==> config.mk <==
export PLATFORM = ihp-sg13g2
export DESIGN_NAME = tone_sequencer_flat
export DESIGN_NICKNAME = d
export VERILOG_FILES = /design/src/rtl/tone_sequencer_pkg.sv /design/src/rtl/tone_sequencer_if.sv /design/src/rtl/tone_sequencer_sample_tick_div.sv /design/src/rtl/tone_sequencer.sv /design/src/flat_wrapper.sv
export SDC_FILE = /design/constraint.sdc
export NUM_CORES = 1
export LEC_CHECK = 0
export ABC_AREA = 0
export BUFFER_PORTS_ARGS = -buffer_cell sg13g2_buf_2
export CORE_ASPECT_RATIO = 1.4
export CORE_MARGIN = 20
export CORE_UTILIZATION = 48
export DETAILED_ROUTE_END_ITERATION = 10
export PLACE_DENSITY = 0.69
export SETUP_SLACK_MARGIN = 0.4
export SYNTH_ARGS = -nofsm -noshare
export SYNTH_HDL_FRONTEND = slang
export SYNTH_SLANG_ARGS = --single-unit
==> constraint.sdc <==
create_clock -name clk -period 2.5 [get_ports clk]
set_input_delay 0 -clock clk [delete_from_list [all_inputs] [get_ports clk]]
set_output_delay 0 -clock clk [all_outputs]
set_load 0.02 [all_outputs]
==> src/rtl/tone_sequencer_pkg.sv <==
// Shared types and constants for the tone sequencer.
// Holds the state enum, phase increment table, default pattern and midscale.
package tone_sequencer_pkg;

    typedef enum logic [1:0] {
        IDLE = 2'd0,
        NOTE = 2'd1,
        REST = 2'd2
    } state_t;

    localparam logic [15:0] MIDSCALE = 16'h8000;
    localparam logic [7:0]  ENV_MAX  = 8'hFF;

    // Entry 1 is a quarter-rate test tone; 2..15 are C4..B5 at ~50 kHz.
    localparam logic [15:1][15:0] INC_TABLE = {
        16'd1295, 16'd1153, 16'd1028, 16'd915,
        16'd864,  16'd769,  16'd686,  16'd647,
        16'd577,  16'd514,  16'd457,  16'd432,
        16'd385,  16'd343,  16'h4000
    };

    // Nibble i is the note played at step i; 0 is a rest.
    localparam logic [15:0][3:0] DEF_PATTERN = 64'h0A0B_3C02_5070_8401;

    function automatic logic [15:0] inc_of(input logic [3:0] n);
        logic [15:0] r;
        r = '0;
        if (n != 4'd0) r = INC_TABLE[n];
        return r;
    endfunction

endpackage

==> src/rtl/tone_sequencer_if.sv <==
// Control and audio bundle between the sequencer and its user.
// master drives play/tempo; slave (the sequencer) drives the sample side.
interface tone_sequencer_if;

    logic        play;
    logic [1:0]  tempo;
    logic [15:0] sample;
    logic        sample_stb;
    logic [3:0]  step_idx;
    logic        busy;

    modport master (
        output play, tempo,
        input  sample, sample_stb, step_idx, busy
    );

    modport slave (
        input  play, tempo,
        output sample, sample_stb, step_idx, busy
    );

endinterface

==> src/rtl/tone_sequencer_sample_tick_div.sv <==
// Audio sample-rate divider: counts 0..CLK_DIV-1 and wraps.
// Ports: clk, rst_n (async, active low), tick (high in the last count cycle).
module sample_tick_div #(
    parameter int unsigned CLK_DIV = 800
) (
    input  logic clk,
    input  logic rst_n,
    output logic tick
);

    logic [9:0] cnt;

    assign tick = (cnt == 10'(CLK_DIV - 1));

    always_ff @(posedge clk or negedge rst_n) begin
        if (!rst_n) begin
            cnt <= '0;
        end else if (tick) begin
            cnt <= '0;
        end else begin
            cnt <= cnt + 10'd1;
        end
    end

endmodule

==> src/rtl/tone_sequencer.sv <==
// Pattern-driven square-wave tone sequencer producing 16-bit audio samples.
// Ports: clk, rst_n, bus (slave: play, tempo in; sample, sample_stb, step_idx,
// busy out). Macro TONE_SEQUENCER_ENVELOPE_EN enables the decaying envelope.
module tone_sequencer
    import tone_sequencer_pkg::*;
#(
    parameter int unsigned      CLK_DIV = 800,
    parameter logic [15:0][3:0] PATTERN = DEF_PATTERN
) (
    input  logic           clk,
    input  logic           rst_n,
    tone_sequencer_if.slave bus
);

    logic        tick;
    state_t      state;
    logic [15:0] phase;
    logic [12:0] scnt;
    logic [1:0]  tempo_q;
    logic [15:0] sample_q;
    logic        stb_q;
    logic [3:0]  step_q;
    logic        busy_q;
    logic [7:0]  env;

    sample_tick_div #(.CLK_DIV(CLK_DIV)) u_div (
        .clk  (clk),
        .rst_n(rst_n),
        .tick (tick)
    );

    logic        start;
    logic        stop;
    logic        run_tick;
    logic        step_end;
    logic [13:0] step_len;
    logic [3:0]  cur_note;
    logic [3:0]  nxt_step;
    logic [3:0]  nxt_note;
    logic [15:0] phase_nxt;
    logic [15:0] amp;

    assign start     = tick && (state == IDLE) && bus.play;
    assign stop      = tick && (state != IDLE) && !bus.play;
    assign run_tick  = tick && (state != IDLE) && bus.play;
    assign step_len  = 14'd1024 << tempo_q;
    assign step_end  = (scnt == 13'(step_len - 14'd1));
    assign cur_note  = PATTERN[step_q];
    assign nxt_step  = step_q + 4'd1;
    assign nxt_note  = PATTERN[nxt_step];
    assign phase_nxt = phase + inc_of(cur_note);
    assign amp       = {1'b0, env, 7'b0};

`ifdef TONE_SEQUENCER_ENVELOPE_EN
    logic [3:0] ecnt;

    // One decrement per 16 note ticks; reloads whenever a step begins.
    always_ff @(posedge clk or negedge rst_n) begin
        if (!rst_n) begin
            env  <= ENV_MAX;
            ecnt <= '0;
        end else if (start || stop || (run_tick && step_end)) begin
            env  <= ENV_MAX;
            ecnt <= '0;
        end else if (run_tick && state == NOTE) begin
            ecnt <= ecnt + 4'd1;
            if (ecnt == 4'hF && env != 8'h00) env <= env - 8'd1;
        end
    end
`else
    assign env = ENV_MAX;
`endif

    always_ff @(posedge clk or negedge rst_n) begin
        if (!rst_n) begin
            state    <= IDLE;
            phase    <= '0;
            scnt     <= '0;
            tempo_q  <= '0;
            sample_q <= MIDSCALE;
            stb_q    <= 1'b0;
            step_q   <= '0;
            busy_q   <= 1'b0;
        end else begin
            stb_q <= tick;
            unique case (1'b1)
                start: begin
                    state   <= (PATTERN[0] != 4'd0) ? NOTE : REST;
                    busy_q  <= 1'b1;
                    scnt    <= '0;
                    step_q  <= '0;
                    tempo_q <= bus.tempo;
                end
                stop: begin
                    state    <= IDLE;
                    busy_q   <= 1'b0;
                    phase    <= '0;
                    scnt     <= '0;
                    step_q   <= '0;
                    sample_q <= MIDSCALE;
                end
                run_tick: begin
                    if (state == NOTE) begin
                        phase    <= phase_nxt;
                        sample_q <= phase_nxt[15] ? MIDSCALE + amp
                                                  : MIDSCALE - amp;
                    end else begin
                        sample_q <= MIDSCALE;
                    end
                    if (step_end) begin
                        scnt    <= '0;
                        step_q  <= nxt_step;
                        tempo_q <= bus.tempo;
                        state   <= (nxt_note != 4'd0) ? NOTE : REST;
                    end else begin
                        scnt <= scnt + 13'd1;
                    end
                end
                default: ;
            endcase
        end
    end

    assign bus.sample     = sample_q;
    assign bus.sample_stb = stb_q;
    assign bus.step_idx   = step_q;
    assign bus.busy       = busy_q;

endmodule

==> src/flat_wrapper.sv <==
// flat-port wrapper written by rule: the top's interface ports become plain ports
module tone_sequencer_flat import tone_sequencer_pkg::*;
#(
    parameter int unsigned      CLK_DIV = 800,
    parameter logic [15:0][3:0] PATTERN = DEF_PATTERN
)
  (clk, rst_n, bus_play, bus_tempo, bus_sample, bus_sample_stb, bus_step_idx, bus_busy);
  tone_sequencer_if bus_i ();
  input  logic clk;
  input  logic rst_n;
  input wire logic [$bits(bus_i.play)-1:0] bus_play;
  input wire logic [$bits(bus_i.tempo)-1:0] bus_tempo;
  output wire logic [$bits(bus_i.sample)-1:0] bus_sample;
  output wire logic [$bits(bus_i.sample_stb)-1:0] bus_sample_stb;
  output wire logic [$bits(bus_i.step_idx)-1:0] bus_step_idx;
  output wire logic [$bits(bus_i.busy)-1:0] bus_busy;
  assign bus_i.play = bus_play;
  assign bus_i.tempo = bus_tempo;
  assign bus_sample = bus_i.sample;
  assign bus_sample_stb = bus_i.sample_stb;
  assign bus_step_idx = bus_i.step_idx;
  assign bus_busy = bus_i.busy;
  tone_sequencer #(.CLK_DIV(CLK_DIV), .PATTERN(PATTERN)) u_core (.clk(clk), .rst_n(rst_n), .bus(bus_i));
endmodule
==> ihp-sg13g2_excerpts/config.mk <==
# From ihp-sg13g2/config.mk (excerpt)
# The design's config.mk overrides what is set with ?=.
export DONT_USE_CELLS += \
sg13g2_lgcp_1 \
sg13g2_sighold \
sg13g2_slgcp_1 \
sg13g2_dfrbp_2
export CORE_MARGIN ?= 17.5
export PLACE_DENSITY ?= 0.65
export MIN_ROUTING_LAYER    ?= Metal2
export MAX_ROUTING_LAYER    ?= Metal5
==> ihp-sg13g2_excerpts/tech.lef <==
# From ihp-sg13g2/lef/sg13g2_tech.lef (excerpt)
LAYER Metal1
  TYPE ROUTING ;
  DIRECTION HORIZONTAL ;
  PITCH 0.42 ;
  WIDTH 0.16 ;
END Metal1
LAYER Metal2
  TYPE ROUTING ;
  DIRECTION VERTICAL ;
  PITCH 0.48 ;
  WIDTH 0.20 ;
END Metal2
LAYER Metal3
  TYPE ROUTING ;
  DIRECTION HORIZONTAL ;
  PITCH 0.42 ;
  WIDTH 0.20 ;
END Metal3
LAYER Metal4
  TYPE ROUTING ;
  DIRECTION VERTICAL ;
  PITCH 0.48 ;
  WIDTH 0.20 ;
END Metal4
LAYER Metal5
  TYPE ROUTING ;
  DIRECTION HORIZONTAL ;
  PITCH 0.42 ;
  WIDTH 0.20 ;
END Metal5
# From ihp-sg13g2/lef/sg13g2_stdcell.lef (excerpt)
SITE CoreSite
  CLASS CORE ;
  SIZE 0.48 BY 3.78 ;
END CoreSite
==> ihp-sg13g2_excerpts/setRC.tcl <==
# From ihp-sg13g2/setRC.tcl (excerpt)
# kohm/um and pF/um, for estimates until the routed wires are extracted.
set_layer_rc -layer Metal2 -resistance 2.53519E-03 -capacitance 1.69121E-04
set_layer_rc -layer Metal3 -resistance 1.54329E-03 -capacitance 1.82832E-04
set_layer_rc -layer Metal4 -resistance 6.31424E-04 -capacitance 1.66454E-04
set_layer_rc -layer Metal5 -resistance 6.84051E-04 -capacitance 8.57431E-05
set_wire_rc -signal -resistance 2.07259E-03 -capacitance 1.73072E-04
set_wire_rc -clock -resistance 2.48603E-03 -capacitance 1.44812E-04
==> ihp-sg13g2_excerpts/cells.lib <==
/* Parts of the Liberty data used for synthesis and timing (excerpt, values as in the source). It
   holds, for a selection of cell families, the type with the most total area after synthesis of run
   1. Some cells of the worst setup path after synthesis of run 1 are included. Delay tables are
   given for some arcs of that path, cut to the rows and columns near its slews and loads. Where
   several tables fit an arc's edges, the slowest sets its delay; tables that set no delay on this
   path are left out. Other cells, attributes and tables are omitted. */
/* ihp-sg13g2/lib/sg13g2_stdcell_typ_1p20V_25C.lib */
library (sg13g2_stdcell_typ_1p20V_25C) {
  delay_model : table_lookup;
  capacitive_load_unit (1,pf);
  leakage_power_unit : "1pW";
  time_unit : "1ns";
  voltage_unit : "1V";
  nom_temperature : 25;
  nom_voltage : 1.2;
  operating_conditions (sg13g2_stdcell_typ_1p20V_25C) {
    process : 1;
    temperature : 25;
    voltage : 1.2;
  }
  lu_table_template (TIMING_DELAY_7x7ds1) {
    variable_1 : input_net_transition;
    variable_2 : total_output_net_capacitance;
  }
  cell (sg13g2_a21oi_1) {
    area : 9.072;
    cell_leakage_power : 114.477;
    pin (Y) {
      direction : "output";
      function : "!((A1*A2)+B1)";
      max_capacitance : 0.3;
    }
    pin (A1) {
      direction : "input";
      capacitance : 0.00301392;
    }
    pin (A2) {
      direction : "input";
      capacitance : 0.00304949;
    }
    pin (B1) {
      direction : "input";
      capacitance : 0.00287829;
    }
  }
  cell (sg13g2_a221oi_1) {
    area : 14.5152;
    pin (Y) {
      direction : "output";
      function : "!((A1*A2)+(B1*B2)+C1)";
      max_capacitance : 0.3;
      timing () {
        related_pin : "A1";
        timing_sense : negative_unate;
        timing_type : combinational;
        when : "(A2 * B1 * !B2 * !C1)";
        cell_rise (TIMING_DELAY_7x7ds1) {
          index_1 ("0.0186, 0.0966, 0.174");
          index_2 ("0.001, 0.0234");
          values ( \
            "0.10679, 0.30735", \
            "0.135137, 0.3378", \
            "0.154811, 0.360753" \
          );
        }
      }
    }
    pin (A1) {
      direction : "input";
      capacitance : 0.00296655;
    }
    pin (A2) {
      direction : "input";
      capacitance : 0.00300247;
    }
    pin (B1) {
      direction : "input";
      capacitance : 0.00292453;
    }
    pin (B2) {
      direction : "input";
      capacitance : 0.00302059;
    }
    pin (C1) {
      direction : "input";
      capacitance : 0.0028559;
    }
  }
  cell (sg13g2_buf_16) {
    area : 45.36;
    pin (X) {
      direction : "output";
      function : "A";
      max_capacitance : 4.8;
      timing () {
        related_pin : "A";
        timing_sense : positive_unate;
        timing_type : combinational;
        cell_fall (TIMING_DELAY_7x7ds1) {
          index_1 ("0.0186, 0.0966, 0.174");
          index_2 ("0.001, 0.3744");
          values ( \
            "0.0631229, 0.12956", \
            "0.100157, 0.167888", \
            "0.124746, 0.194519" \
          );
        }
      }
    }
    pin (A) {
      direction : "input";
      capacitance : 0.0170499;
    }
  }
  cell (sg13g2_dfrbpq_1) {
    area : 48.9888;
    cell_leakage_power : 510.516;
    pin (Q) {
      direction : "output";
      function : "IQ";
      max_capacitance : 0.3;
      timing () {
        related_pin : "CLK";
        timing_sense : non_unate;
        timing_type : rising_edge;
        cell_fall (TIMING_DELAY_7x7ds1) {
          index_1 ("0.0186, 0.0966");
          index_2 ("0.0234, 0.039");
          values ( \
            "0.209118, 0.243731", \
            "0.246853, 0.281603" \
          );
        }
      }
    }
    pin (CLK) {
      direction : "input";
      capacitance : 0.00276968;
    }
    pin (D) {
      direction : "input";
      capacitance : 0.00141962;
    }
    pin (RESET_B) {
      direction : "input";
      capacitance : 0.00508666;
    }
    ff (IQ,IQN) {
      clear : "RESET_B'";
      clocked_on : "CLK";
      next_state : "D";
    }
  }
  cell (sg13g2_nand2_1) {
    area : 7.2576;
    cell_leakage_power : 81.2456;
    pin (Y) {
      direction : "output";
      function : "!(A*B)";
      max_capacitance : 0.3;
    }
    pin (A) {
      direction : "input";
      capacitance : 0.00288593;
    }
    pin (B) {
      direction : "input";
      capacitance : 0.00297812;
    }
  }
  cell (sg13g2_o21ai_1) {
    area : 9.072;
    cell_leakage_power : 126.64;
    pin (Y) {
      direction : "output";
      function : "!((A1+A2)*B1)";
      max_capacitance : 0.3;
    }
    pin (A1) {
      direction : "input";
      capacitance : 0.00337155;
    }
    pin (A2) {
      direction : "input";
      capacitance : 0.0033406;
    }
    pin (B1) {
      direction : "input";
      capacitance : 0.00320963;
    }
  }
  cell (sg13g2_or3_1) {
    area : 12.7008;
    pin (X) {
      direction : "output";
      function : "(A+B+C)";
      max_capacitance : 0.3;
      timing () {
        related_pin : "C";
        timing_sense : positive_unate;
        timing_type : combinational;
        cell_fall (TIMING_DELAY_7x7ds1) {
          index_1 ("0.0186, 0.0966, 0.174");
          index_2 ("0.001, 0.0234");
          values ( \
            "0.11264, 0.18736", \
            "0.141305, 0.216676", \
            "0.164365, 0.241043" \
          );
        }
      }
    }
    pin (A) {
      direction : "input";
      capacitance : 0.00259423;
    }
    pin (B) {
      direction : "input";
      capacitance : 0.00252763;
    }
    pin (C) {
      direction : "input";
      capacitance : 0.00240308;
    }
  }
  cell (sg13g2_xnor2_1) {
    area : 14.5152;
    pin (Y) {
      direction : "output";
      function : "!(A^B)";
      max_capacitance : 0.3;
      timing () {
        related_pin : "A";
        timing_sense : positive_unate;
        timing_type : combinational;
        when : "B";
        cell_fall (TIMING_DELAY_7x7ds1) {
          index_1 ("0.0966, 0.174");
          index_2 ("0.001, 0.0234");
          values ( \
            "0.106734, 0.203694", \
            "0.130174, 0.227612" \
          );
        }
      }
    }
    pin (A) {
      direction : "input";
      capacitance : 0.00562179;
    }
    pin (B) {
      direction : "input";
      capacitance : 0.00508831;
    }
  }
}
== Use of the excerpt's cells after synthesis of run 1 ==
{| class="wikitable"
|+ Cells by type
! cell !! count !! area of all instances (µm²)
|-
| dfrbpq_1 || 52 || 2547.4
|-
| o21ai_1 || 59 || 535.2
|-
| nand2_1 || 54 || 391.9
|-
| a21oi_1 || 39 || 353.8
|-
| xnor2_1 || 9 || 130.6
|-
| a221oi_1 || 8 || 116.1
|-
| buf_16 || 1 || 45.4
|-
| or3_1 || 2 || 25.4
|-
| other types (27) || 234 || 2345.6
|-
| all cells || 458 || 6491.5
|}

== Slew, load and delay along the worst setup path after synthesis of run 1 ==
OpenSTA, ideal clock, no wires.

* Kind: register -> register
* Clock arrival at the launching flip-flop: 0.0000 ns

{| class="wikitable"
|+ Arcs
! cell !! pins !! transitions !! slew at the input (ns) !! load (pF) !! cell delay (ns) !! arrival at the output (ns)
|-
| dfrbpq_1 || CLK to Q || rise to fall || 0.0000 || 0.0368 || 0.2297 || 0.2297
|-
| buf_16 || A to X || fall to fall || 0.1184 || 0.0322 || 0.1128 || 0.3425
|-
| nand3b_1 || A_N to Y || fall to fall || 0.0257 || 0.0125 || 0.1499 || 0.4925
|-
| o21ai_1 || B1 to Y || fall to rise || 0.1289 || 0.0089 || 0.0932 || 0.5856
|-
| a21oi_2 || A1 to Y || rise to fall || 0.1275 || 0.0054 || 0.0819 || 0.6676
|-
| a21o_1 || B1 to X || fall to fall || 0.0540 || 0.0084 || 0.1263 || 0.7939
|-
| buf_8 || A to X || fall to fall || 0.0436 || 0.0235 || 0.0829 || 0.8768
|-
| a221oi_1 || A1 to Y || fall to rise || 0.0252 || 0.0088 || 0.1790 || 1.0558
|-
| a221oi_1 || A2 to Y || rise to fall || 0.1784 || 0.0056 || 0.1366 || 1.1923
|-
| xnor2_1 || A to Y || fall to fall || 0.0973 || 0.0053 || 0.1256 || 1.3180
|-
| or3_1 || C to X || fall to fall || 0.0625 || 0.0031 || 0.1359 || 1.4538
|-
| o21ai_1 || B1 to Y || fall to rise || 0.0349 || 0.0014 || 0.0327 || 1.4865
|}

* Arrival: 1.4865 ns
* Data required time: 2.3728 ns
* Path slack: 0.8863 ns

==> qor.json, run 1 <==
{
  "timing.critical_path.slowest_stage_cell": "sg13g2_dfrbpq_1",
  "hold_path.class": "reg2reg",
  "synth-seq-cells": 52,
  "die_area_um2": 24600,
  "grt_pass1_wl_um": 18400,
  "drtIter0Drc": 138,
  "clock.fmax_ghz": 0.509,
  "worstPathArrival_ps": 2070,
  "synthToLayoutAreaGrowth_pct": 2.99,
  "first_global_vias": 3035,
  "die_w_um": 138,
  "internal_power_uw": 1250,
  "tritoncts_clock_tree": "done",
  "io_buffers": 19,
  "ys_seq_area_share_pct": 39.2,
  "status": "completed",
  "grt.overflow.total": 0,
  "worstPathRequired_ps": 2610,
  "vias_per_std_cell": 6.54,
  "timing.final.setup_violations": 0,
  "slew_violations": 0,
  "period_needed_ps": 1960,
  "syn_area_um2": 6490,
  "top_signal_layer_used": "Metal5",
  "well_tap_count": 0,
  "p_clk_share_pct": 21.9,
  "wire_per_inst_um": 23.0,
  "clock_tree.htree_level_count": 3,
  "metal3_wirelength_um": 4290,
  "setup_slack_ps": 536,
  "syn-instance-count": 458,
  "switching_power_uw": 197,
  "diodes": 0,
  "cts_inserted_buffers": 9,
  "pre_cts_slack_ps": 477,
  "final_layout_net_count": 493,
  "detailroute.wirelength.metal4_um": 412,
  "firstDrtPassIters": 4,
  "layout-drive-gt1-share_pct": 9.80,
  "cts.sinks": 52,
  "postSynthAreaPerCell_um2": 14.2,
  "pwr_density_cell_nw_per_um2": 217,
  "clkLatencyLatePin_ps": 240,
  "routabilityCongestion": 0.480,
  "worst_setup_path_start_kind": "flip-flop",
  "cp_max_fo": 8,
  "core_um2": 13000,
  "ys_dominant_reg_cell": "sg13g2_dfrbpq_1",
  "ant_nets": 0,
  "ir_worst_vdd_mv": 1.90,
  "cp_common_cell": "sg13g2_buf_2",
  "route.detailed.drc": 0,
  "endpoint_kind": "flip-flop",
  "leakage_uw": 0.411,
  "final_hold_viol_count": 0,
  "drt_total_wl_um": 11300,
  "rows": 35,
  "yosys.cell_types.count": 35,
  "final.setup_skew_ps": 7.35,
  "netlist.area_leader.share_pct": 39.2,
  "io_pins": 27,
  "seq_power_share_pct": 76.4,
  "post-synth-top-area-cell": "sg13g2_dfrbpq_1",
  "period_share_pct": 78.6,
  "clock_path_buffers": 2,
  "path_cells": "buf_2 -> buf_1 -> buf_1 -> nor2b_1 -> and3_1 -> or2_1 -> a21oi_1 -> a21oi_1 -> a221oi_1 -> buf_2 -> nor2_2 -> buf_2 -> a21o_1 -> nand4_1",
  "root_buffer": "sg13g2_buf_4",
  "post-synth-top-count-cell": "sg13g2_o21ai_1",
  "dp_hpwl_um": 8760,
  "fanout_violations": 0,
  "maxCapViolCount": 0,
  "slew_headroom_pct": 87.3,
  "synth_top_cells_by_count": "sg13g2_o21ai_1, sg13g2_nand2_1, sg13g2_dfrbpq_1",
  "track_usage_pct": 6.37,
  "timing_worst_slew_pin_value_ps": 318,
  "fp.dieH_um": 178,
  "yosysWarnings": 1,
  "via_count": 3204,
  "drt-metal2-wl_um": 6570,
  "power_switching_share_pct": 13.6,
  "synth.area.top_cells": "sg13g2_dfrbpq_1, sg13g2_o21ai_1, sg13g2_nand2_1",
  "grt_setup_unrepaired": "yes",
  "antenna_found_initial": 0,
  "maximum_number_of_pins_on_one_net_before_global_route_repair": 9,
  "initial_utilization_pct": 50.1,
  "totalNegativeSetupSlack_ps": 0,
  "worst_path_largest_cell_delay_ps": 220,
  "comb_power_share_pct": 1.7,
  "timing.setup.critical_path_class": "reg2reg",
  "clkSlewWorstSetupHoldPaths_ps": 50
}
==> metal layers <==
layer / up-vias / track usage, %
Metal1: 1665 / -
Metal2: 1468 / 18.4
Metal3: 69 / 8.36
Metal4: 2 / 0.154
Metal5: - / 0
==> cells in the final DEF (no fill, tap or decap), types with 7 or more instances in the layout <==
cell type,n
sg13g2_a21o_1,15
sg13g2_a21oi_1,39
sg13g2_a221oi_1,8
sg13g2_a22oi_1,11
sg13g2_and2_1,7
sg13g2_buf_1,32
sg13g2_buf_2,26
sg13g2_buf_4,9
sg13g2_dfrbpq_1,52
sg13g2_inv_1,26
sg13g2_mux2_1,9
sg13g2_nand2_1,53
sg13g2_nand2b_1,12
sg13g2_nand3_1,20
sg13g2_nand4_1,7
sg13g2_nor2_1,26
sg13g2_nor3_1,13
sg13g2_o21ai_1,59
sg13g2_tielo,7
sg13g2_xnor2_1,9
==> power by group through the flow <==
stage          clock [µW]  sequential (µW)  combinational, µW
2_1_floorplan           0             1120               7.51
3_3_place_gp            0             1120               20.4
3_5_place_dp            0             1120               20.5
4_1_cts               324             1110               24.3
5_1_grt               353             1100               27.1
6_report              318             1110               24.3
==> cell families after synthesis <==
kind of cell / count (synthesis) / synth area share [%]
other cells: 1 / 0.112
simple gates: 178 / 24.3
compound gates: 135 / 20.9
buf+inv: 72 / 10.5
flops: 52 / 39.2
mux: 9 / 2.52
xor+xnor: 11 / 2.46
==> stage by stage <==
stage	utilization [%]	instances	hold WS (ps)	total power (µW)	area, µm²
floorplan	-	464	95.6	1130	6540
global placement	49.3	466	161	1140	6390
detailed placement	49.3	466	164	1140	6390
CTS	51.0	483	287	1450	6610
global route	51.6	490	288	1480	6690
finish	51.6	490	285	1450	6690
==> flip-flops by register name, summed over array words and instances (netlist names) <==
register,count
u_core.tempo_q,2
u_core.bus.sample_stb,1
u_core.u_div.cnt,10
u_core.bus.sample,3
u_core.state,2
u_core.phase,16
u_core.bus.busy,1
u_core.scnt,13
u_core.bus.step_idx,4
==> worst max-delay path, delay by kind of cell, from the launching register on <==
family,cells,cell delay (ps)
buffers and inverters,5,650
DFF,1,220
and+or+nand+nor,5,560
AOI/OAI and AO/OA,4,410
==> final cells by class <==
cell class,instances,area (µm²)
clock buffers,9,131
clock inverters,4,21.8
flip-flops and latches,52,2550
fillers,775,6270
inverters,23,127
tie cells,7,50.8
multi-input cells,333,3270
repair buffers,62,533
==> timing repair <==
action,CTS,global route
setup buffers,0,7
hold endpoints to repair,6,0
resized for setup,0,9
hold buffers,4,0
endpoints found under the setup margin,0,31
==> final timing paths <==
| path | startpoint | endpoint | slack (ps) | cells past startpoint |
|---|---|---|---|---|
| worst max register to register | u_core.bus.step_idx[2] | u_core.bus.sample[14] | 540 | 14 |
| worst min register to register | u_core.u_div.cnt[3] | u_core.u_div.cnt[3] | 290 | 1 |
| min in group asynchronous | rst_n | u_core.u_div.cnt[1] | 330 | 2 |
| worst max-delay path | u_core.bus.step_idx[2] | u_core.bus.sample[14] | 540 | 14 |
| max in group asynchronous | rst_n | u_core.phase[0] | 1460 | 5 |
| worst min-delay path | u_core.u_div.cnt[3] | u_core.u_div.cnt[3] | 290 | 1 |
Note: power is estimated with default switching activity, not from simulation.
==> run 2: changes to the inputs <==
clock period = 1.9 ns   (was 2.5 ns; I/O delays follow)
==> run 2 against run 1 <==
Critical path depth shrank 2. Total power grew 33%. Core utilization grew 8.5 points. Register-to-register slack lost 360 ps. Clock skew shrank 1.2 ps. Die area is the same. Combinational power grew 40%. Sequential share of layout area shrank 5.1 points. Routed wire length grew 18%. Hold slack gained 14 ps. Worst setup slack lost 360 ps. Global-route usage grew 1.0 points.
==> qor.json, run 2 (synthesized netlist as in run 1, its figures left out) <==
{
  "final.setup_skew": {"value": 6.12, "unit": "ps", "change": "-1.23 ps"},
  "clkLatencyLatePin": {"value": 240, "unit": "ps", "change": "about the same"},
  "drt-metal2-wl": {"value": 7450, "unit": "µm", "change": "+13%"},
  "die_w": {"value": 138, "unit": "µm", "change": "unchanged"},
  "route.detailed.drc": {"value": 0, "change": "unchanged"},
  "endpoint_kind": "flip-flop",
  "timing.setup.critical_path_class": "reg2reg",
  "diodes": {"value": 0, "change": "unchanged"},
  "io_pins": {"value": 27, "change": "unchanged"},
  "io_buffers": {"value": 19, "change": "unchanged"},
  "core": {"value": 13000, "unit": "µm²", "change": "unchanged"},
  "slew_headroom": {"value": 90.3, "unit": "%", "change": "+2.9 points"},
  "slew_violations": {"value": 0, "change": "unchanged"},
  "worst_setup_path_start_kind": "flip-flop",
  "dp_hpwl": {"value": 8960, "unit": "µm", "change": "+2.2%"},
  "layout_top_registers": "u_core.phase x16, u_core.scnt x13, u_core.u_div.cnt x10",
  "drt_total_wl": {"value": 13300, "unit": "µm", "change": "+18%"},
  "well_tap_count": {"value": 0, "change": "unchanged"},
  "cp_common_cell": "sg13g2_o21ai_1",
  "firstDrtPassIters": {"value": 5, "change": "+1"},
  "cts.sinks": {"value": 52, "change": "unchanged"},
  "rows": {"value": 35, "change": "unchanged"},
  "ir_worst_vdd": {"value": 2.10, "unit": "mV", "change": "+10%"},
  "clock.fmax": {"value": 0.581, "unit": "GHz", "change": "+14%"},
  "totalNegativeSetupSlack": {"value": 0, "unit": "ps", "change": "unchanged"},
  "fp.dieH": {"value": 178, "unit": "µm", "change": "unchanged"},
  "clock_path_buffers": {"value": 2, "change": "unchanged"},
  "layout.cells.most_common_list": "sg13g2_buf_1, sg13g2_o21ai_1, sg13g2_nand2_1, sg13g2_dfrbpq_1, sg13g2_buf_2",
  "routabilityCongestion": {"value": 0.489, "change": "+1.9%"},
  "worstPathRequired": {"value": 2010, "unit": "ps", "change": "-600 ps"},
  "hold_path.class": "reg2reg",
  "top_signal_layer_used": "Metal5",
  "root_buffer": "sg13g2_buf_4",
  "drtIter0Drc": {"value": 282, "change": "+100%"},
  "period_share": {"value": 90.6, "unit": "%", "change": "+12 points"},
  "cp_max_fo": {"value": 5, "change": "-3"},
  "placement.cell_area": {"value": 6550, "unit": "µm²", "change": "+2.5%"},
  "grt.overflow.total": {"value": 0, "change": "unchanged"},
  "wire_per_inst": {"value": 22.4, "unit": "µm", "change": "-2.8%"},
  "period_needed": {"value": 1720, "unit": "ps", "change": "-243 ps"},
  "path_cells": "nand2b_2 -> o21ai_1 -> buf_1 -> a21oi_2 -> a21o_1 -> buf_4 -> a221oi_1 -> buf_1 -> o21ai_1 -> xnor2_1 -> or3_1 -> o21ai_1",
  "design_area": {"value": 7790, "unit": "µm²", "change": "+16%"},
  "via_count": {"value": 3706, "change": "+16%"},
  "first_global_vias": {"value": 3486, "change": "+15%"},
  "antenna_found_initial": {"value": 0, "change": "unchanged"},
  "vias_per_std_cell": {"value": 6.24, "change": "-4.6%"},
  "initial_utilization": {"value": 50.1, "unit": "%", "change": "unchanged"},
  "grt_setup_unrepaired": "yes",
  "leakage": {"value": 0.363, "unit": "µW", "change": "-12%"},
  "path_delay_family": "compound AO/OA/AOI/OAI gates",
  "maxCapViolCount": {"value": 0, "change": "unchanged"},
  "grt_pass1_wl": {"value": 21200, "unit": "µm", "change": "+15%"},
  "critPathBufInv": {"value": 3, "change": "-2"},
  "synthToLayoutAreaGrowth_pct": 20.0,
  "fanout_violations": {"value": 0, "change": "unchanged"},
  "worstPathArrival": {"value": 1830, "unit": "ps", "change": "-240 ps"},
  "final_layout_net_count": {"value": 594, "change": "+20%"},
  "timing_worst_slew_pin_value": {"value": 244, "unit": "ps", "change": "-73.7 ps"},
  "final_hold_viol_count": {"value": 0, "change": "unchanged"},
  "metal3_wirelength": {"value": 4870, "unit": "µm", "change": "+14%"},
  "cts_inserted_buffers": {"value": 9, "change": "unchanged"},
  "detailroute.wirelength.metal4": {"value": 952, "unit": "µm", "change": "+130%"},
  "timing.critical_path.slowest_stage_cell": "sg13g2_dfrbpq_2",
  "mostFrequentLayoutCell": "sg13g2_buf_1",
  "worst_path_largest_cell_delay": {"value": 210, "unit": "ps", "change": "about the same"},
  "timing.final.setup_violations": {"value": 0, "change": "unchanged"},
  "largest_reg_flops": {"value": 16, "change": "unchanged"},
  "pwr_density_cell": {"value": 248, "unit": "nW/µm²", "change": "+15%"},
  "maximum_number_of_pins_on_one_net_before_global_route_repair": {"value": 9, "change": "unchanged"},
  "clock_tree.htree_level_count": {"value": 3, "change": "unchanged"},
  "clkSlewWorstSetupHoldPaths": {"value": 50, "unit": "ps", "change": "about the same"},
  "die_area": {"value": 24600, "unit": "µm²", "change": "unchanged"},
  "track_usage": {"value": 7.38, "unit": "%", "change": "+1.0 points"},
  "ant_nets": {"value": 0, "change": "unchanged"},
  "layout-drive-gt1-share": {"value": 19.0, "unit": "%", "change": "+9.2 points"},
  "status": "completed",
  "tritoncts_clock_tree": "done",
  "largest-register": "u_core.phase"
}
==> run 2: changes by cell type in the layout (fill, tap and decap cells not counted), sizes merged <==
cell / delta
buf: +104
==> run 2: cell type report <==
class                      instances  area (µm²)
tie                                7        50.8
clock inverter                     4        21.8
multi-input combinational        333        3390
timing repair buffer             163        1470
inverter                          23         134
clock buffer                      12         152
sequential                        52        2570
fill                             696        5170
==> run 2: metal layers <==
| metal | track usage (%) | vias up |
|---|---|---|
| Metal4 | 0.193 | 4 |
| Metal2 | 21.7 | 1652 |
| Metal1 | - | 1868 |
| Metal3 | 9.38 | 182 |
| Metal5 | 0 | - |
==> run 2: worst register-to-register path, stage delays in order (launching register included) <==
cell             delay, ps
sg13g2_dfrbpq_2        210
sg13g2_nand2b_2        140
sg13g2_o21ai_1         150
sg13g2_buf_1           120
sg13g2_a21oi_2          60
sg13g2_a21o_1          130
sg13g2_buf_4            90
sg13g2_a221oi_1        180
sg13g2_buf_1           130
sg13g2_o21ai_1          80
sg13g2_xnor2_1         120
sg13g2_or3_1           140
sg13g2_o21ai_1          40
==> run 2: power by group <==
part / switching [µW] / internal [µW]
Sequential: 0.0000000581 / 1460
Clock: 243 / 199
Combinational: 23.8 / 10.0
==> run 2: path summary, 6_finish.rpt <==
| kind | startpoint | end | slack [ps] | cells after the start |
|---|---|---|---|---|
| min | u_core.scnt[1] | u_core.scnt[1] | 300 | 1 |
| min in group asynchronous | rst_n | u_core.u_div.cnt[9] | 350 | 2 |
| max reg2reg | u_core.bus.step_idx[0] | u_core.phase[9] | 180 | 12 |
| max | u_core.bus.step_idx[0] | u_core.phase[9] | 180 | 12 |
| max in group asynchronous | rst_n | u_core.tempo_q[0] | 1020 | 4 |
| min reg2reg | u_core.scnt[1] | u_core.scnt[1] | 300 | 1 |
==> run 2: repair_timing <==
action                                  in CTS  in global routing
pin swaps                                   32                 21
setup buffers                               77                 14
endpoints found under the hold margin        6                  0
endpoints found under the setup margin      38                 41
hold buffers                                 4                  0
resized for setup                           47                 28
==> run 2: through the flow <==
stage | hold slack, ps | setup WS, ps | utilization [%] | power, µW | std cells
after detailed placement | 165 | 110 | 50.6 | 1510 | 483
after CTS | 286 | 310 | 58.3 | 1950 | 580
after floorplan | 95.6 | 325 | - | 1490 | 464
after global placement | 163 | 183 | 50.6 | 1500 | 483
final | 299 | 178 | 60.1 | 1930 | 594
after global routing | 284 | 68.8 | 60.1 | 1990 | 594
